This run uses the IHP SG13G2 PDK with a modified .lib file. The gates' delay, capacitance and power values were changed, so the results differ from those of the original IHP SG13G2. The other PDK files (.lef, .gds, wire RC) are unchanged.

File: config.mk
export PLATFORM = ihp-sg13g2
export DESIGN_NAME = mem_port_arbiter
export DESIGN_NICKNAME = d
export VERILOG_FILES = /design/src/rtl/mem_port_arbiter.sv
export SDC_FILE = /design/constraint.sdc
export NUM_CORES = 1
export LEC_CHECK = 0
export ABC_AREA = 1
export BUFFER_PORTS_ARGS = -buffer_cell sg13g2_buf_1
export CORE_ASPECT_RATIO = 0.75
export CORE_MARGIN = 20
export CORE_UTILIZATION = 30
export DETAILED_ROUTE_END_ITERATION = 8
export GPL_TIMING_DRIVEN = 1
export LIB_FILES = /design/modified/sg13g2_stdcell_typ_1p20V_25C.lib
export PLACE_DENSITY_LB_ADDON = 0.2
export SLEW_MARGIN = 20
export SYNTH_ARGS = -nofsm -noshare
export SYNTH_HDL_FRONTEND = slang
export SYNTH_SLANG_ARGS = --single-unit
File: constraint.sdc
create_clock -name clock -period 3.25 [get_ports clock]
set_clock_uncertainty 0.2 [all_clocks]
set_input_delay 0.65 -clock clock [delete_from_list [all_inputs] [get_ports clock]]
set_output_delay 0.65 -clock clock [all_outputs]
set_load 0.02 [all_outputs]
File: src/rtl/mem_port_arbiter.sv
// Shares one memory port between fetch (I) and load/store (D): data-first, fetch anti-starvation; 2+ cycles request-to-ready.
// Requesters hold until their ready pulse; optional watchdog (MEM_ARB_TIMEOUT_EN) aborts stuck transfers and sets m_error.
module mem_port_arbiter #(
  parameter int ADDR_W       = 32,
  parameter int DATA_W       = 32,
  parameter int STARVE_LIMIT = 4
`ifdef MEM_ARB_TIMEOUT_EN
  , parameter int TIMEOUT_CYC = 64
`endif
) (
  input  logic              clock,
  input  logic              reset,
  input  logic              i_req,
  input  logic [ADDR_W-1:0] i_addr,
  output logic [DATA_W-1:0] i_rdata,
  output logic              i_ready,
  input  logic              d_req,
  input  logic              d_rw,
  input  logic              d_isbyte,
  input  logic [ADDR_W-1:0] d_addr,
  input  logic [DATA_W-1:0] d_wdata,
  output logic [DATA_W-1:0] d_rdata,
  output logic              d_ready,
  output logic              m_enable,
  output logic              m_rw,
  output logic              m_isbyte,
  output logic [ADDR_W-1:0] m_address,
  output logic [DATA_W-1:0] m_data_in,
  input  logic [DATA_W-1:0] m_data_out,
  input  logic              m_ready,
  output logic              m_error
);

  localparam int SW = $clog2(STARVE_LIMIT + 1);
  localparam logic [SW-1:0] LIMIT = SW'(STARVE_LIMIT);

  typedef enum logic [1:0] {IDLE, BUSY_I, BUSY_D} state_t;

  state_t        state;
  logic [SW-1:0] streak;
  logic          grant_d;
  logic          grant_i;
  logic          xfer_done;

`ifdef MEM_ARB_TIMEOUT_EN
  localparam int WD_W = $clog2(TIMEOUT_CYC + 1);
  localparam logic [WD_W-1:0] WD_LAST = WD_W'(TIMEOUT_CYC - 1);
  logic [WD_W-1:0] wdog;
`else
  assign m_error = 1'b0;
`endif

  always_comb begin
    grant_d   = d_req && (!i_req || (streak < LIMIT));
    grant_i   = i_req && !grant_d;
`ifdef MEM_ARB_TIMEOUT_EN
    xfer_done = m_ready || (wdog == WD_LAST);
`else
    xfer_done = m_ready;
`endif
  end

  always_ff @(posedge clock or posedge reset) begin
    if (reset) begin
      state     <= IDLE;
      streak    <= '0;
      i_ready   <= 1'b0;
      d_ready   <= 1'b0;
      i_rdata   <= '0;
      d_rdata   <= '0;
      m_enable  <= 1'b0;
      m_rw      <= 1'b0;
      m_isbyte  <= 1'b0;
      m_address <= '0;
      m_data_in <= '0;
`ifdef MEM_ARB_TIMEOUT_EN
      wdog      <= '0;
      m_error   <= 1'b0;
`endif
    end else begin
      i_ready <= 1'b0;
      d_ready <= 1'b0;
      if (!i_req) streak <= '0;
      case (state)
        IDLE: begin
`ifdef MEM_ARB_TIMEOUT_EN
          wdog <= '0;
`endif
          if (grant_d) begin
            state     <= BUSY_D;
            m_enable  <= 1'b1;
            m_rw      <= d_rw;
            m_isbyte  <= d_isbyte;
            m_address <= d_addr;
            m_data_in <= d_wdata;
            // grant_d with i_req pending implies streak < LIMIT, so no overflow
            if (i_req) streak <= streak + 1'b1;
          end else if (grant_i) begin
            state     <= BUSY_I;
            m_enable  <= 1'b1;
            m_rw      <= 1'b0;
            m_isbyte  <= 1'b0;
            m_address <= i_addr;
            m_data_in <= '0;
            streak    <= '0;
          end
        end
        BUSY_I, BUSY_D: begin
          if (xfer_done) begin
            state    <= IDLE;
            m_enable <= 1'b0;
            if (state == BUSY_I) begin
              i_ready <= 1'b1;
              i_rdata <= m_ready ? m_data_out : '0;
            end else begin
              d_ready <= 1'b1;
              // stores leave the last load result visible
              if (!m_rw) d_rdata <= m_ready ? m_data_out : '0;
            end
`ifdef MEM_ARB_TIMEOUT_EN
            if (!m_ready) m_error <= 1'b1;
`endif
          end
`ifdef MEM_ARB_TIMEOUT_EN
          else begin
            wdog <= wdog + 1'b1;
          end
`endif
        end
        default: state <= IDLE;
      endcase
    end
  end

endmodule

File: ihp-sg13g2_excerpts/config.mk
# Excerpt of ihp-sg13g2/config.mk
# A value set with ?= is a default, which the design's own settings replace.
export DONT_USE_CELLS += \
sg13g2_lgcp_1 \
sg13g2_sighold \
sg13g2_slgcp_1 \
sg13g2_dfrbp_2
export IO_PLACER_V ?= Metal2
export IO_PLACER_H ?= Metal3
export MIN_ROUTING_LAYER    ?= Metal2
export MAX_ROUTING_LAYER    ?= Metal5
File: ihp-sg13g2_excerpts/tech.lef
# Excerpt of ihp-sg13g2/lef/sg13g2_tech.lef
LAYER Metal1
  TYPE ROUTING ;
  DIRECTION HORIZONTAL ;
  PITCH 0.42 ;
  WIDTH 0.16 ;
END Metal1
LAYER Metal2
  TYPE ROUTING ;
  DIRECTION VERTICAL ;
  PITCH 0.48 ;
  WIDTH 0.20 ;
END Metal2
LAYER Metal3
  TYPE ROUTING ;
  DIRECTION HORIZONTAL ;
  PITCH 0.42 ;
  WIDTH 0.20 ;
END Metal3
LAYER Metal4
  TYPE ROUTING ;
  DIRECTION VERTICAL ;
  PITCH 0.48 ;
  WIDTH 0.20 ;
END Metal4
LAYER Metal5
  TYPE ROUTING ;
  DIRECTION HORIZONTAL ;
  PITCH 0.42 ;
  WIDTH 0.20 ;
END Metal5
# Excerpt of ihp-sg13g2/lef/sg13g2_stdcell.lef
SITE CoreSite
  CLASS CORE ;
  SIZE 0.48 BY 3.78 ;
END CoreSite
File: ihp-sg13g2_excerpts/setRC.tcl
# Excerpt of ihp-sg13g2/setRC.tcl
# kohm/um and pF/um, for estimates until the routed wires are extracted.
set_layer_rc -layer Metal2 -resistance 2.53519E-03 -capacitance 1.69121E-04
set_layer_rc -layer Metal3 -resistance 1.54329E-03 -capacitance 1.82832E-04
set_layer_rc -layer Metal4 -resistance 6.31424E-04 -capacitance 1.66454E-04
set_layer_rc -layer Metal5 -resistance 6.84051E-04 -capacitance 8.57431E-05
set_wire_rc -signal -resistance 2.07259E-03 -capacitance 1.73072E-04
set_wire_rc -clock -resistance 2.48603E-03 -capacitance 1.44812E-04
File: ihp-sg13g2_excerpts/modified/cells.lib
/* modified .lib (not the original values) */
/* An excerpt, not the whole library; the values are the modified ones that the flow read. Cells:
   for some kinds of gate, the type with the most instances after synthesis (run 1). Some cells of
   the worst setup path after layout (run 1) are included. Delay tables are given for some arcs of
   that path, cut to the rows and columns near its slews and loads. Further tables are examples,
   with their first few index points only. Other cells, attributes and tables are omitted. */
/* /design/modified/sg13g2_stdcell_typ_1p20V_25C.lib (modified) */
library (sg13g2_stdcell_typ_1p20V_25C) {
  delay_model : table_lookup;
  capacitive_load_unit (1,pf);
  leakage_power_unit : "1pW";
  time_unit : "1ns";
  voltage_unit : "1V";
  nom_voltage : 1.2;
  power_lut_template (POWER_7x7ds1) {
    variable_1 : input_transition_time;
    variable_2 : total_output_net_capacitance;
  }
  lu_table_template (TIMING_DELAY_7x7ds1) {
    variable_1 : input_net_transition;
    variable_2 : total_output_net_capacitance;
  }
  power_lut_template (passive_POWER_7x1ds1) {
    variable_1 : input_transition_time;
  }
  cell (sg13g2_a21oi_1) {
    area : 9.072;
    cell_leakage_power : 75.5548;
    pin (Y) {
      direction : "output";
      function : "!((A1*A2)+B1)";
      timing () {
        related_pin : "A1";
        timing_sense : negative_unate;
        timing_type : combinational;
        cell_rise (TIMING_DELAY_7x7ds1) {
          index_1 ("0.0186, 0.0966, 0.174");
          index_2 ("0.001, 0.0234");
          values ( \
            "0.0501939, 0.191212", \
            "0.0777331, 0.225943", \
            "0.0928082, 0.255144" \
          );
        }
      }
    }
    pin (A1) {
      direction : "input";
      capacitance : 0.00412907;
    }
    pin (A2) {
      direction : "input";
      capacitance : 0.0041778;
    }
    pin (B1) {
      direction : "input";
      capacitance : 0.00394326;
    }
  }
  cell (sg13g2_buf_1) {
    area : 7.2576;
    cell_leakage_power : 141.206;
    pin (X) {
      direction : "output";
      function : "A";
      timing () {
        related_pin : "A";
        timing_sense : positive_unate;
        timing_type : combinational;
        cell_rise (TIMING_DELAY_7x7ds1) {
          index_1 ("0.0966, 0.174, 0.3294");
          index_2 ("0.039, 0.0648, 0.108");
          values ( \
            "0.210234, 0.288512, 0.419676", \
            "0.233634, 0.312044, 0.443033", \
            "0.268343, 0.346399, 0.477234" \
          );
        }
        cell_fall (TIMING_DELAY_7x7ds1) {
          index_1 ("0.174, 0.3294, 0.6408");
          index_2 ("0.001, 0.0234");
          values ( \
            "0.114909, 0.178176", \
            "0.14467, 0.212102", \
            "0.18385, 0.258626" \
          );
        }
      }
    }
    pin (A) {
      direction : "input";
      capacitance : 0.00208232;
    }
  }
  cell (sg13g2_dfrbpq_1) {
    area : 48.9888;
    cell_leakage_power : 576.883;
    pin (Q) {
      direction : "output";
      function : "IQ";
      timing () {
        related_pin : "CLK";
        timing_sense : non_unate;
        timing_type : rising_edge;
        cell_fall (TIMING_DELAY_7x7ds1) {
          index_1 ("0.0186, 0.0966");
          index_2 ("0.001, 0.0234, 0.039");
          values ( \
            "0.157371, 0.2133, 0.248606", \
            "0.195732, 0.25179, 0.287235" \
          );
        }
      }
    }
    pin (CLK) {
      direction : "input";
      capacitance : 0.00252041;
      internal_power () {
        rise_power (passive_POWER_7x1ds1) {
          index_1 ("0.0186, 0.0966");
          values ( \
            "0.00950025, 0.00916803" \
          );
        }
      }
    }
    pin (D) {
      direction : "input";
      capacitance : 0.00129185;
    }
    pin (RESET_B) {
      direction : "input";
      capacitance : 0.00462886;
    }
    ff (IQ,IQN) {
      clear : "RESET_B'";
      clocked_on : "CLK";
      next_state : "D";
    }
  }
  cell (sg13g2_inv_1) {
    area : 5.4432;
    cell_leakage_power : 47.2524;
    pin (Y) {
      direction : "output";
      function : "!(A)";
      timing () {
        related_pin : "A";
        timing_sense : negative_unate;
        timing_type : combinational;
        cell_rise (TIMING_DELAY_7x7ds1) {
          index_1 ("0.0186, 0.0966");
          index_2 ("0.001, 0.0234");
          values ( \
            "0.0228268, 0.0942356", \
            "0.0442151, 0.141391" \
          );
        }
      }
    }
    pin (A) {
      direction : "input";
      capacitance : 0.00272408;
    }
  }
  cell (sg13g2_nand2_1) {
    area : 7.2576;
    cell_leakage_power : 90.9951;
    pin (Y) {
      direction : "output";
      function : "!(A*B)";
      timing () {
        related_pin : "B";
        timing_sense : negative_unate;
        timing_type : combinational;
        cell_fall (TIMING_DELAY_7x7ds1) {
          index_1 ("0.174, 0.3294");
          index_2 ("0.001, 0.0234, 0.039, 0.0648");
          values ( \
            "0.0835875, 0.221886, 0.298322, 0.419195", \
            "0.104336, 0.279772, 0.365774, 0.495155" \
          );
        }
      }
      internal_power () {
        related_pin : "B";
        rise_power (POWER_7x7ds1) {
          index_1 ("0.0186, 0.0966");
          index_2 ("0.001, 0.0234, 0.039");
          values ( \
            "0.0017647, 0.00189817, 0.00187584", \
            "0.00162669, 0.00177502, 0.00177972" \
          );
        }
      }
    }
    pin (A) {
      direction : "input";
      capacitance : 0.00360741;
    }
    pin (B) {
      direction : "input";
      capacitance : 0.00372265;
    }
  }
  cell (sg13g2_nand2_2) {
    area : 10.8864;
    pin (Y) {
      direction : "output";
      function : "!(A*B)";
      timing () {
        related_pin : "A";
        timing_sense : negative_unate;
        timing_type : combinational;
        cell_rise (TIMING_DELAY_7x7ds1) {
          index_1 ("0.0186, 0.0966, 0.174");
          index_2 ("0.001, 0.0468, 0.078");
          values ( \
            "0.0231026, 0.0979632, 0.146975", \
            "0.0440382, 0.146168, 0.19688", \
            "0.0541539, 0.184148, 0.240863" \
          );
        }
      }
    }
    pin (A) {
      direction : "input";
      capacitance : 0.00698952;
    }
    pin (B) {
      direction : "input";
      capacitance : 0.00714141;
    }
  }
  cell (sg13g2_nor2_2) {
    area : 10.8864;
    cell_leakage_power : 147.616;
    pin (Y) {
      direction : "output";
      function : "!(A+B)";
      timing () {
        related_pin : "B";
        timing_sense : negative_unate;
        timing_type : combinational;
        cell_rise (TIMING_DELAY_7x7ds1) {
          index_1 ("0.0186, 0.0966, 0.174");
          index_2 ("0.0234, 0.039");
          values ( \
            "0.156921, 0.229061", \
            "0.210522, 0.284282", \
            "0.255349, 0.335632" \
          );
        }
      }
    }
    pin (A) {
      direction : "input";
      capacitance : 0.00667382;
    }
    pin (B) {
      direction : "input";
      capacitance : 0.00644497;
    }
  }
  cell (sg13g2_o21ai_1) {
    area : 9.072;
    cell_leakage_power : 135.505;
    pin (Y) {
      direction : "output";
      function : "!((A1+A2)*B1)";
      timing () {
        related_pin : "A1";
        timing_sense : negative_unate;
        timing_type : combinational;
        cell_rise (TIMING_DELAY_7x7ds1) {
          index_1 ("0.0186, 0.0966");
          index_2 ("0.001, 0.0234, 0.039");
          values ( \
            "0.0681783, 0.2281, 0.337604", \
            "0.0972553, 0.261153, 0.370945" \
          );
        }
      }
      internal_power () {
        related_pin : "B1";
        rise_power (POWER_7x7ds1) {
          index_1 ("0.0186, 0.0966, 0.174");
          index_2 ("0.001, 0.0234, 0.039");
          values ( \
            "0.00138091, 0.00179967, 0.00179346", \
            "0.00125586, 0.00160722, 0.00163899", \
            "0.00137676, 0.00148926, 0.00160045" \
          );
        }
      }
    }
    pin (A1) {
      direction : "input";
      capacitance : 0.00441673;
    }
    pin (A2) {
      direction : "input";
      capacitance : 0.00437619;
    }
    pin (B1) {
      direction : "input";
      capacitance : 0.00420462;
    }
  }
  cell (sg13g2_tielo) {
    area : 7.2576;
    cell_leakage_power : 40.4936;
    pin (L_LO) {
      direction : "output";
      function : "0";
    }
  }
}
Results with the modified .lib:
### Word level (Yosys, flattened, before mapping)

Cells that the tools add are included.

| storage, ports and cells | value |
|---|---|
| output and inout port bits | 134 |
| word-level logic and storage cells | 59 |
| flip-flop bits (word level) | 138 |
| input port bits | 135 |

| operators by class | value |
|---|---|
| magnitude comparators | 1 |
| add/sub/neg operators | 1 |
| mux-type cells | 26 |
| bitwise operators | 2 |
| equality and inequality tests | 4 |
| reduce and logical (&&, ||, !) cells | 14 |

Operators with widths:

| operator | number |
|---|---|
| $mux W32 | 4 |
| $mux W3 | 5 |
| $mux W1 | 12 |
| $mux W2 | 3 |
| $reduce_and A3 Y1 | 2 |
| $pmux W2 S2 | 1 |
| $reduce_and A2 Y1 | 2 |
| $reduce_and A4 Y1 | 1 |
| $reduce_bool A2 Y1 | 2 |
| $add A3 B1 Y3 const B | 1 |
| $lt A3 B3 Y1 const B | 1 |
| $ne A3 B3 Y1 const B | 1 |
| $eq A2 B1 Y1 const B | 1 |
| $eq A2 B2 Y1 const B | 1 |
| $logic_and A1 B1 Y1 | 2 |
| $logic_not A1 Y1 | 2 |
| $logic_not A2 Y1 | 1 |
| $ne A2 B2 Y1 const B | 1 |
| $not A1 Y1 | 2 |
| $pmux W1 S2 | 1 |
| $reduce_or A2 Y1 | 1 |
| $logic_or A1 B1 Y1 | 1 |

### Logic depth before layout (Yosys ltp)

Gate-level depths: netlist (run 1).

| logic depth | value |
|---|---|
| depth after elaboration | 8 |
| depth in mapped cells | 9 |
| mapped depth without buffers | 7 |

### Worst setup path before layout (run 1)

OpenSTA, ideal clock, no wires.

| path | value |
|---|---|
| path type | input-to-reg |
| start | input i_req |
| end | register m_data_in[0] |
| library setup time | 0.130 ns |
| buffers on the path | 4 |
| setup slack | 1.508 ns |
| stages | 8 |
| arrival time | 1.412 ns |
| required time | 2.920 ns |
| path through | buf_2 > a21oi_2 > nand2_1 > buf_4 > nand2_2 > buf_8 > buf_4 > o21ai_1 |

| on the way | value |
|---|---|
| longest elaborated chain between the ends | 7 |
| elaborated cells between the ends (all ways) | 8 |
| classes of those cells | mux (1); reduce/logical (7) |

RTL lines:

| what | line | RTL |
|---|---|---|
| start: declaration | 13 | `input logic i_req,` |
| $logic_not A1 Y1 | -- |  |
| $logic_or A1 B1 Y1 | 54 | `grant_d = d_req && (!i_req \|\| (streak < LIMIT));` |
| $logic_and A1 B1 Y1 | 54 |  |
| $logic_not A1 Y1 | 55 | `grant_i = i_req && !grant_d;` |
| $logic_and A1 B1 Y1 | 55 |  |
| $reduce_bool A2 Y1 (no source line) | -- |  |
| $reduce_and A2 Y1 (no source line) | -- |  |
| end signal: assignment | 95 | `m_data_in <= d_wdata;` |
| end: declaration | 28 | `output logic [DATA_W-1:0] m_data_in,` |

Several ways; a longest one is shown, not always the timed one.
A chain may end at the register's enable or synchronous reset.

### Worst setup path after layout (run 1)

| path | value |
|---|---|
| start | register state[1] |
| end | register m_address[0] |

| on the way | value |
|---|---|
| longest elaborated chain between the ends | 2 |

RTL lines:

| what | line | RTL |
|---|---|---|
| start: declaration | 39 | `state_t state;` |
| start signal: assignment | 65 | `state <= IDLE;` |
| start signal: assignment | 90 | `state <= BUSY_D;` |
| start signal: assignment | 99 | `state <= BUSY_I;` |
| $logic_not A2 Y1 | 84 | `case (state)` |
| $reduce_and A2 Y1 (no source line) | -- |  |
| end signal: assignment | 94 | `m_address <= d_addr;` |
| end signal: assignment | 103 | `m_address <= i_addr;` |
| end: declaration | 27 | `output logic [ADDR_W-1:0] m_address,` |

Every way passes these cells.

### The excerpt's cells in the synthesized netlist (run 1)

Instances and area:

| cell type | number | area (µm²) |
|---|---|---|
| nand2_1 | 274 | 1988.6 |
| dfrbpq_1 | 138 | 6760.5 |
| o21ai_1 | 101 | 916.3 |
| inv_1 | 78 | 424.6 |
| buf_1 | 27 | 196.0 |
| a21oi_1 | 3 | 27.2 |
| nand2_2 | 2 | 21.8 |
| nor2_2 | 1 | 10.9 |
| tielo | 1 | 7.3 |
| types not in the excerpt (8) | 54 | 549.8 |
| all cells | 679 | 10902.7 |

### Worst setup path after layout (run 1), arc by arc

Loads are pin plus wire capacitance. Wire resistance can move a delay away from a plain table lookup.

| start of the path | value |
|---|---|
| path type | reg-to-reg |
| launch clock arrival | 0.3847 ns |

Arcs:

| cell type | arc | edge in and out | input wire delay (ns) | input slew (ns) | load (pF) | arc delay (ns) | output arrival (ns) |
|---|---|---|---|---|---|---|---|
| dfrbpq_1 | CLK to Q | rise to fall | 0.0000 | 0.0264 | 0.0264 | 0.2237 | 0.6084 |
| nor2_2 | B to Y | fall to rise | 0.0002 | 0.0884 | 0.0356 | 0.2618 | 0.8704 |
| nand2_1 | B to Y | rise to fall | 0.0008 | 0.2573 | 0.0243 | 0.2576 | 1.1288 |
| buf_1 | A to X | fall to fall | 0.0003 | 0.1922 | 0.0223 | 0.1789 | 1.3080 |
| nand2_2 | A to Y | fall to rise | 0.0003 | 0.0871 | 0.0363 | 0.1170 | 1.4253 |
| buf_1 | A to X | rise to rise | 0.0003 | 0.1065 | 0.0400 | 0.2159 | 1.6415 |
| buf_1 | A to X | rise to rise | 0.0010 | 0.1835 | 0.0476 | 0.2614 | 1.9038 |
| nand2_1 | B to Y | rise to fall | 0.0007 | 0.2171 | 0.0043 | 0.1110 | 2.0155 |
| nand2_1 | A to Y | fall to rise | 0.0000 | 0.0664 | 0.0018 | 0.0435 | 2.0591 |

| at the end point | value |
|---|---|
| arrival time | 2.0591 ns |
| required time | 3.3117 ns |
| setup slack | 1.2526 ns |

Results with the modified .lib:
==> run_results.csv, run 1 <==
group,metric,value,unit
logic_synthesis,synth_seq_cells,138,
drt,via_count,5401,
logic_synthesis,netlist_area,10900,um2
layout,n_antenna_cell,0,
grt,grt_max_degree,17,
setup_path,critPathSlowestCell,"nor2_2",
clock_network,cts_num_sinks,138,
placement,placedCellCount,985,
placement,post-place-ws,0.8602,ns
floorplanning,die_width,260.1,um
layout,drive_above_1_share,0.05268,
layout,nFillCells,2195,
drt,drt_wl_total,27740,um
clock_network,cts_setup_buffers,0,
drt,first_iter_violations,200,
flow_run,drv_cap,0,
sta,setup_ws,1.253,ns
setup_path,startpoint,"state[1]",
hold_path,hold_path.class,"flop to flop",
setup_path,critPathArrivalTime,2.06,ns
layout,utilization,0.4184,
grt,antenna_found_initial,0,
power_and_ir_drop,combPwrFrac,0.263,
setup_path,crit_family,"simple AND/OR/NAND/NOR gates",
sta,drv_fanout,1,
logic_synthesis,synth_cells,679,
setup_path,crit_chain,"nor2_2 -> nand2_1 -> buf_1 -> nand2_2 -> buf_1 -> buf_1 -> nand2_1 -> nand2_1",
clock_network,h-tree-depth,5,
drt,metal3_length,12230,um
power_and_ir_drop,leakage,1037,nW
logic_synthesis,syn-num-nets,814,
placement,place.gp.congestion,0.5837,
drt,drt-metal2-wl,15270,um
layout,fin_cells,1044,
layout,fin_area,14600,um2
drt,top_layer,"Metal4",
layout,final_common_cell,"buf_1",
placement,placedInstanceArea,13050,um2
setup_path,worstSetupStartpointType,"flop",
power_and_ir_drop,internal-power,5.277,mW
grt,grt_pass1_wl,42060,um
drt,detail-route-antenna-nets,0,
setup_path,crit_type,"flop to flop",
logic_synthesis,ys_seq_area_frac,0.6201,
setup_path,r2r_slack,1.25,ns
sta,worst_pin_slew,0.2644,ns
sta,fin_setup_tns,0,ns
power_and_ir_drop,finalPower,7.462,mW
power_and_ir_drop,power.switching,2.184,mW
clock_network,clk_latency,0.39,ns
placement,io_buffers,267,
setup_path,rr_endpoint,"m_address[0]",
grt,track_usage,0.06900,
floorplanning,rows,42,
power_and_ir_drop,p_sw_frac,0.2927,
drt,wl_metal4,241,um
sta,maxSlewViolCount,0,
sta,fmax,500.7,MHz
sta,report.final.setup_viol,0,
power_and_ir_drop,power.density,510.9,nW/um2
floorplanning,io_pins,269,
setup_path,r2r_start,"state[1]",
clock_network,cts_tree,"done",
logic_synthesis,synth_area_per_cell,16.06,um2
layout,fin_nets,1171,
clock_network,clock_path_buffers,3,
placement,dpl.hpwl,22720,um
logic_synthesis,ys_warn_count,1,
grt,first_global_vias,5984,
clock_network,ctsHoldBuffers,0,
clock_network,clk_pin_slew,0.03,ns
power_and_ir_drop,clkPwrFrac,0.311,
sta,relSlewSlack,0.8945,
setup_path,cpPeakStageDelay,0.26,ns
setup_path,worst_setup_path_end_kind,"flop",
floorplanning,chipHeight,205.1,um
setup_path,cp_num_buf_inv,3,
hold_path,worst_hold_path.endpoint,"d_rdata[3]",
clock_network,root_buffer,"buf_8",
floorplanning,core_area,34900,um2
power_and_ir_drop,vdd_drop_max,9523,uV
hold_path,hold_start,"d_rdata[3]",
status,violations,"fanout limit",
drt,first_pass_iters,4,
floorplanning,dieArea,53350,um2
floorplanning,initial_core_util,0.3124,
power_and_ir_drop,pwr-share-seq,0.426,
sta,min_period_over_period,0.6146,
floorplanning,tap_cells,0,
clock_network,post_cts_resized,0,
setup_path,crit_required,3.31,ns
sta,final_hold_viol_count,0,
sta,min_period,1.997,ns
layout,most-common-layout-cells,"buf_1 (346), nand2_1 (274), dfrbpq_1 (138)",
sta,hold_ws,0.1019,ns
grt,overflow,0,
drt,drt-vias-per-instance,5.173,
sta,grt_setup_unrepaired,"false",
hold_path,hold_depth,2,
logic_synthesis,yosysUniqueCellTypes,17,
status,status,"finished with violations",
layout,syn2layout_area_growth,33.95,%
clock_network,cts_buffers,49,
setup_path,rr_worst_depth,8,
drt,wl_per_cell,26.57,um
setup_path,worstPathMaxFanout,8,
drt,drc,0,
routing by layer:
layer / GRT usage / vias up
Metal4: 0 / 0
Metal5: 0 / -
Metal2: 0.1685 / 2440
Metal3: 0.1135 / 21
Metal1: - / 2940
area by class of cell:
cell class | count | area (um2) | share of cell area
clock buffers | 49 | 1504 | 0.1030
flip-flops and latches | 138 | 6760 | 0.4629
repair buffers | 346 | 2511 | 0.1719
clock inverters | 10 | 54.43 | 0.003727
multi-input cells | 421 | 3333 | 0.2282
inverters | 79 | 433.6 | 0.02969
tie cells | 1 | 7.258 | 0.0004970
how the worst max path moves through the flow:
stage,endpoint,slack (ns),cells past startpoint
floorplan,d_rdata[0],0.97,1
global placement,m_data_in[10],0.94,8
detailed placement,m_address[4],0.86,10
CTS,m_data_in[12],1.22,8
global route,m_data_in[12],1.10,8
finish,m_address[0],1.25,8
worst register-to-register path, delay by kind of cell, from the launching register on:
family	cells	stage delay, ns
buffers and inverters	3	0.66
AND/OR/NAND/NOR	5	0.79
flip-flops	1	0.22
cells in the mapped netlist:
master | number | area [um2]
nor2_2 | 1 | 10.89
inv_1 | 78 | 424.6
tielo | 1 | 7.258
a21oi_1 | 3 | 27.22
dfrbpq_1 | 138 | 6760
buf_2 | 6 | 54.43
nand2_1 | 274 | 1989
buf_1 | 27 | 196.0
inv_2 | 1 | 7.258
o21ai_1 | 101 | 916.3
nor3_1 | 1 | 9.072
nand2_2 | 2 | 21.77
buf_8 | 2 | 47.17
nand3_1 | 37 | 335.7
buf_4 | 5 | 72.58
a21oi_2 | 1 | 14.52
nand2b_1 | 1 | 9.072
kinds of logic after synthesis:
logic type	after synthesis	synth area share
compound gates	105	0.08787
buf+inv	119	0.07356
other cells	1	0.0006657
flops	138	0.6201
simple gates	316	0.2178
power groups by stage:
stage	Clock [mW]	Combinational (mW)	Sequential (mW)
final	2.32	1.96	3.18
after floorplan	0	0.816	3.59
after global routing	2.44	2.18	3.25
after CTS	2.35	2.01	3.20
after global placement	0	2.00	3.21
after detailed placement	0	2.01	3.20
sequential cells by signal, summed over array words and instances, names as in the netlist, 2 cells and up:
signal	flops
d_rdata	32
i_rdata	32
m_address	32
m_data_in	32
state	2
streak	3
Power figures use the tool's default switching activity.
==> inputs of run 2 (changes only) <==
- clock period: 3.25 -> 1.9 ns (I/O delays scaled with it)
Results with the modified .lib:
==> run_results.csv, run 2 (synthesis results as in run 1) <==
group,metric,value,unit
layout,fin_area,15890,um2
floorplanning,chipHeight,205.1,um
setup_path,rr_worst_depth,6,
power_and_ir_drop,leakage,1019,nW
layout,fin_nets,1249,
setup_path,endpoint,"m_address[7]",
floorplanning,dieArea,53350,um2
placement,dpl.hpwl,22610,um
sta,fin_setup_tns,0,ns
power_and_ir_drop,p_sw_frac,0.2906,
floorplanning,io_pins,269,
grt,overflow,0,
sta,grt_setup_unrepaired,"false",
setup_path,crit_required,1.96,ns
setup_path,critPathArrivalTime,1.70,ns
grt,antenna_found_initial,0,
sta,maxSlewViolCount,0,
setup_path,crit_type,"flop to flop",
clock_network,post_cts_resized,0,
setup_path,r2r_slack,0.27,ns
power_and_ir_drop,power.density,820.1,nW/um2
layout,most-common-layout-cells,"buf_1 (333), nand2_1 (274), dfrbpq_1 (138)",
grt,track_usage,0.07130,
floorplanning,core_area,34900,um2
placement,place.gp.congestion,0.5864,
setup_path,r2r_start,"state[0]",
sta,relSlewSlack,0.8426,
layout,n_antenna_cell,0,
flow_run,drv_cap,0,
setup_path,worst_setup_path_end_kind,"flop",
floorplanning,rows,42,
clock_network,clock_path_buffers,3,
sta,fmax,612.8,MHz
setup_path,worstSetupStartpointType,"flop",
clock_network,root_buffer,"buf_8",
placement,placedInstanceArea,13320,um2
sta,hold_ws,0.02100,ns
sta,worst_pin_slew,0.3948,ns
drt,detail-route-antenna-nets,0,
power_and_ir_drop,vdd_drop_max,29500,uV
sta,min_period,1.632,ns
drt,drt_wl_total,28700,um
floorplanning,initial_core_util,0.3124,
sta,final_hold_viol_count,0,
placement,io_buffers,267,
drt,first_iter_violations,184,
grt,grt_max_degree,17,
power_and_ir_drop,combPwrFrac,0.278,
layout,syn2layout_area_growth,45.73,%
sta,min_period_over_period,0.8589,
power_and_ir_drop,power.switching,3.786,mW
drt,drc,0,
power_and_ir_drop,pwr-share-seq,0.417,
grt,first_global_vias,6193,
status,violations,"fanout limit",
status,status,"finished with violations",
layout,final_common_cell,"buf_1",
drt,wl_per_cell,25.58,um
clock_network,cts_setup_buffers,0,
drt,first_pass_iters,4,
power_and_ir_drop,internal-power,9.244,mW
drt,via_count,5697,
floorplanning,tap_cells,0,
sta,report.final.setup_viol,0,
clock_network,h-tree-depth,5,
grt,grt_pass1_wl,43370,um
setup_path,worstPathMaxFanout,8,
clock_network,clk_pin_slew,0.03,ns
clock_network,clk_latency,0.39,ns
clock_network,cts_tree,"done",
drt,drt-vias-per-instance,5.078,
power_and_ir_drop,clkPwrFrac,0.305,
setup_path,startpoint,"state[0]",
hold_path,hold_path.class,"primary input to flop",
sta,drv_fanout,1,
clock_network,cts_num_sinks,138,
floorplanning,die_width,260.1,um
layout,drive_above_1_share,0.07487,
clock_network,cts_buffers,49,
setup_path,rr_endpoint,"m_address[7]",
-- run 2: changes by cell type in the layout (fill, tap and decap cells not counted), sizes merged --
cell	previous run	this run
dlygate4sd3	0	62
buf	395	411
-- run 2: worst min path at each step --
stage                         from  depth (start not counted)          end
finish              m_data_out[14]                          3  i_rdata[14]
global route        m_data_out[14]                          3  d_rdata[14]
global placement       i_rdata[22]                          2  i_rdata[22]
detailed placement     i_rdata[13]                          2  i_rdata[13]
floorplan                streak[1]                          2    streak[1]
CTS                 m_data_out[14]                          3  d_rdata[14]
-- run 2: power by group through the flow --
stage	clock [mW]	combinational [mW]	sequential [mW]
floorplan	0	1.40	6.13
global placement	0	3.57	5.48
detailed placement	0	3.59	5.46
CTS	4.04	3.69	5.46
global route	4.19	4.01	5.54
finish	3.98	3.62	5.43
-- run 2: what timing repair did --
| action | 4_1_cts | 5_1_grt |
|---|---|---|
| endpoints found under the setup margin | 0 | 0 |
| hold buffers | 60 | 2 |
| endpoints found under the hold margin | 78 | 3 |
-- run 2: area by class of cell --
cell class                      instances  area (um2)
Fill cell                            2130       19010
Multi-Input combinational cell        421        3333
Sequential cell                       138        6760
Timing Repair Buffer                  424        3792
Clock inverter                         10       54.43
Tie cell                                1       7.258
Inverter                               79       437.3
Clock buffer                           49        1504
-- run 2: worst max-delay path: stages, from the launching register on --
cell and delay [ns]:
dfrbpq_1 0.21, nor2_2 0.25, nand2_1 0.23, nand2_2 0.18, buf_1 0.25, nand2_1 0.13, nand2_1 0.05
-- run 2: per-layer routing --
| metal | vias up | share of wire | wire length, um | track usage |
|---|---|---|---|---|
| Metal5 | - | 0 | 0 | 0 |
| Metal4 | 0 | 0.010 | 295 | 0 |
| Metal3 | 44 | 0.44 | 12530 | 0.1141 |
| Metal2 | 2553 | 0.55 | 15880 | 0.1783 |
| Metal1 | 3100 | - | - | - |
-- run 2: stage by stage --
step / instances / setup WS, ns / total power, mW / util
CTS: 1120 / 0.2313 / 13.18 / 0.4543
finish: 1122 / 0.2681 / 13.03 / 0.4552
global route: 1122 / 0.1089 / 13.75 / 0.4552
floorplan: 679 / 0.4284 / 7.528 / -
detailed placement: 1001 / 0.1741 / 9.057 / 0.3816
global placement: 1001 / 0.1401 / 9.047 / 0.3816
==> inputs of run 3 (changes only) <==
- BUFFER_PORTS_ARGS: -buffer_cell sg13g2_buf_1 -> unset
- DONT_BUFFER_PORTS: unset -> 1
- clock period: 1.9 -> 2 ns (I/O delays scaled with it)
Results with the modified .lib:
==> run_results.csv, run 3 (synthesis results as in run 1) <==
group,metric,value,unit
status,status,"finished with violations",
status,violations,"fanout limit",
sta,grt_setup_unrepaired,"false",
grt,track_usage,0.06699,
setup_path,crit_required,2.07,ns
sta,drv_fanout,1,
setup_path,critPathSlowestCell,"dlygate4sd3_1",
grt,antenna_found_initial,0,
drt,first_iter_violations,178,
setup_path,crit_type,"primary input to flop",
setup_path,crit_chain,"dlygate4sd3_1 -> nand2_1 -> nand2_1 -> buf_2 -> buf_2 -> nand2_1 -> nand2_1 -> nand2_1 -> nand2_1",
floorplanning,initial_core_util,0.3124,
clock_network,clk_latency,0.39,ns
sta,setup_ws,0.2297,ns
clock_network,h-tree-depth,5,
placement,placedCellCount,726,
sta,report.final.setup_viol,0,
setup_path,cpPeakStageDelay,0.48,ns
drt,wl_per_cell,31.88,um
layout,n_antenna_cell,0,
flow_run,drv_cap,0,
drt,drc,0,
floorplanning,die_width,260.1,um
drt,drt_wl_total,27540,um
grt,grt_max_degree,17,
layout,nFillCells,2133,
clock_network,clock_path_buffers,3,
layout,drive_above_1_share,0.08681,
setup_path,worst_setup_path_end_kind,"flop",
floorplanning,io_pins,269,
sta,fin_setup_tns,0,ns
setup_path,crit_family,"buffers and inverters",
clock_network,cts_tree,"done",
placement,post-place-ws,0.2284,ns
sta,final_hold_viol_count,0,
layout,fin_cells,864,
floorplanning,core_area,34900,um2
sta,hold_ws,0.02030,ns
setup_path,cp_common_cell,"nand2_1",
drt,metal3_length,11590,um
floorplanning,chipHeight,205.1,um
grt,first_global_vias,5214,
drt,drt-vias-per-instance,5.781,
power_and_ir_drop,power.density,835.8,nW/um2
floorplanning,tap_cells,0,
layout,fin_nets,991,
drt,first_pass_iters,4,
clock_network,cts_buffers,49,
floorplanning,rows,42,
sta,relSlewSlack,0.8610,
layout,multi_input_area,3333,um2
layout,seq_area,6760,um2
sta,min_period,1.770,ns
clock_network,clk_pin_slew,0.03,ns
grt,grt_pass1_wl,40180,um
drt,via_count,4995,
layout,syn2layout_area_growth,29.91,%
layout,final_common_cell,"nand2_1",
clock_network,post_cts_resized,0,
sta,min_period_over_period,0.8851,
setup_path,worstPathMaxFanout,8,
placement,place.gp.congestion,0.5920,
sta,maxSlewViolCount,0,
placement,dpl.hpwl,21610,um
grt,overflow,0,
drt,detail-route-antenna-nets,0,
clock_network,cts_num_sinks,138,
floorplanning,dieArea,53350,um2
power_and_ir_drop,leakage,1081,nW
sta,worst_pin_slew,0.3486,ns
power_and_ir_drop,finalPower,11.84,mW
drt,drt-metal2-wl,15660,um
sta,fmax,564.9,MHz
clock_network,root_buffer,"buf_8",
hold_path,hold_path.class,"primary input to flop",
layout,most-common-layout-cells,"nand2_1 (274), dfrbpq_1 (138), o21ai_1 (101)",
setup_path,cp_num_buf_inv,3,
setup_path,critPathArrivalTime,1.84,ns
placement,io_buffers,0,
power_and_ir_drop,vdd_drop_max,5372,uV
drt,wl_metal4,298,um
setup_path,worstSetupStartpointType,"primary input",
[run 3: cell types whose count changed in the layout (fill, tap and decap cells not counted)]
cell	before	now
buf_1	333	67
buf_2	19	10
buf_4	5	4
buf_8	38	39
dlygate4sd3_1	62	79
[run 3: path summary, 6_finish.rpt]
path / slack, ns / cells past startpoint / start / endpoint
setup / recovery: 0.23 / 9 / i_req / m_address[2]
hold / removal: 0.02 / 4 / d_addr[21] / m_address[21]
setup reg to reg: 0.33 / 7 / state[1] / m_address[6]
hold reg to reg: 0.17 / 2 / streak[1] / streak[1]
max in group asynchronous: 0.98 / 4 / reset / d_rdata[13]
min in group asynchronous: 0.12 / 2 / reset / d_rdata[23]
[run 3: where the power goes]
part           internal (mW)  switching (mW)
Clock                   2.83           0.953
Combinational          0.757            1.12
Sequential              4.76            1.42
Total                   8.35            3.49
[run 3: final cells by class]
class | count | area share
multi-input combinational | 421 | 0.2353
clock inverter | 10 | 0.003843
clock buffer | 49 | 0.1062
inverter | 79 | 0.03087
tie | 1 | 0.0005124
sequential | 138 | 0.4773
timing repair buffer | 166 | 0.1459
[run 3: tightest hold or removal path, stage by stage]
cell     delay (ns)
nand2_1        0.03
nand2_1        0.05
nand2_1        0.04
nand2_1        0.04
[run 3: metrics by stage]
step / util / instance area (um2)
3_3_place_gp: 0.3242 / 11310
4_1_cts: 0.4053 / 14150
6_report: 0.4058 / 14160
3_5_place_dp: 0.3242 / 11310
5_1_grt: 0.4058 / 14160
2_1_floorplan: - / 10910
[run 3: what timing repair did]
item / CTS / global route
hold buffers: 78 / 1
setup buffers: 0 / 0
endpoints found under the setup margin: 0 / 0
hold endpoints to repair: 112 / 1
[run 3: routing by layer]
layer	up-vias	global-route usage	part of all wire
Metal3	43	0.1024	0.42
Metal4	0	0.001232	0.011
Metal5	-	0	0
Metal1	2585	-	-
Metal2	2367	0.1725	0.57
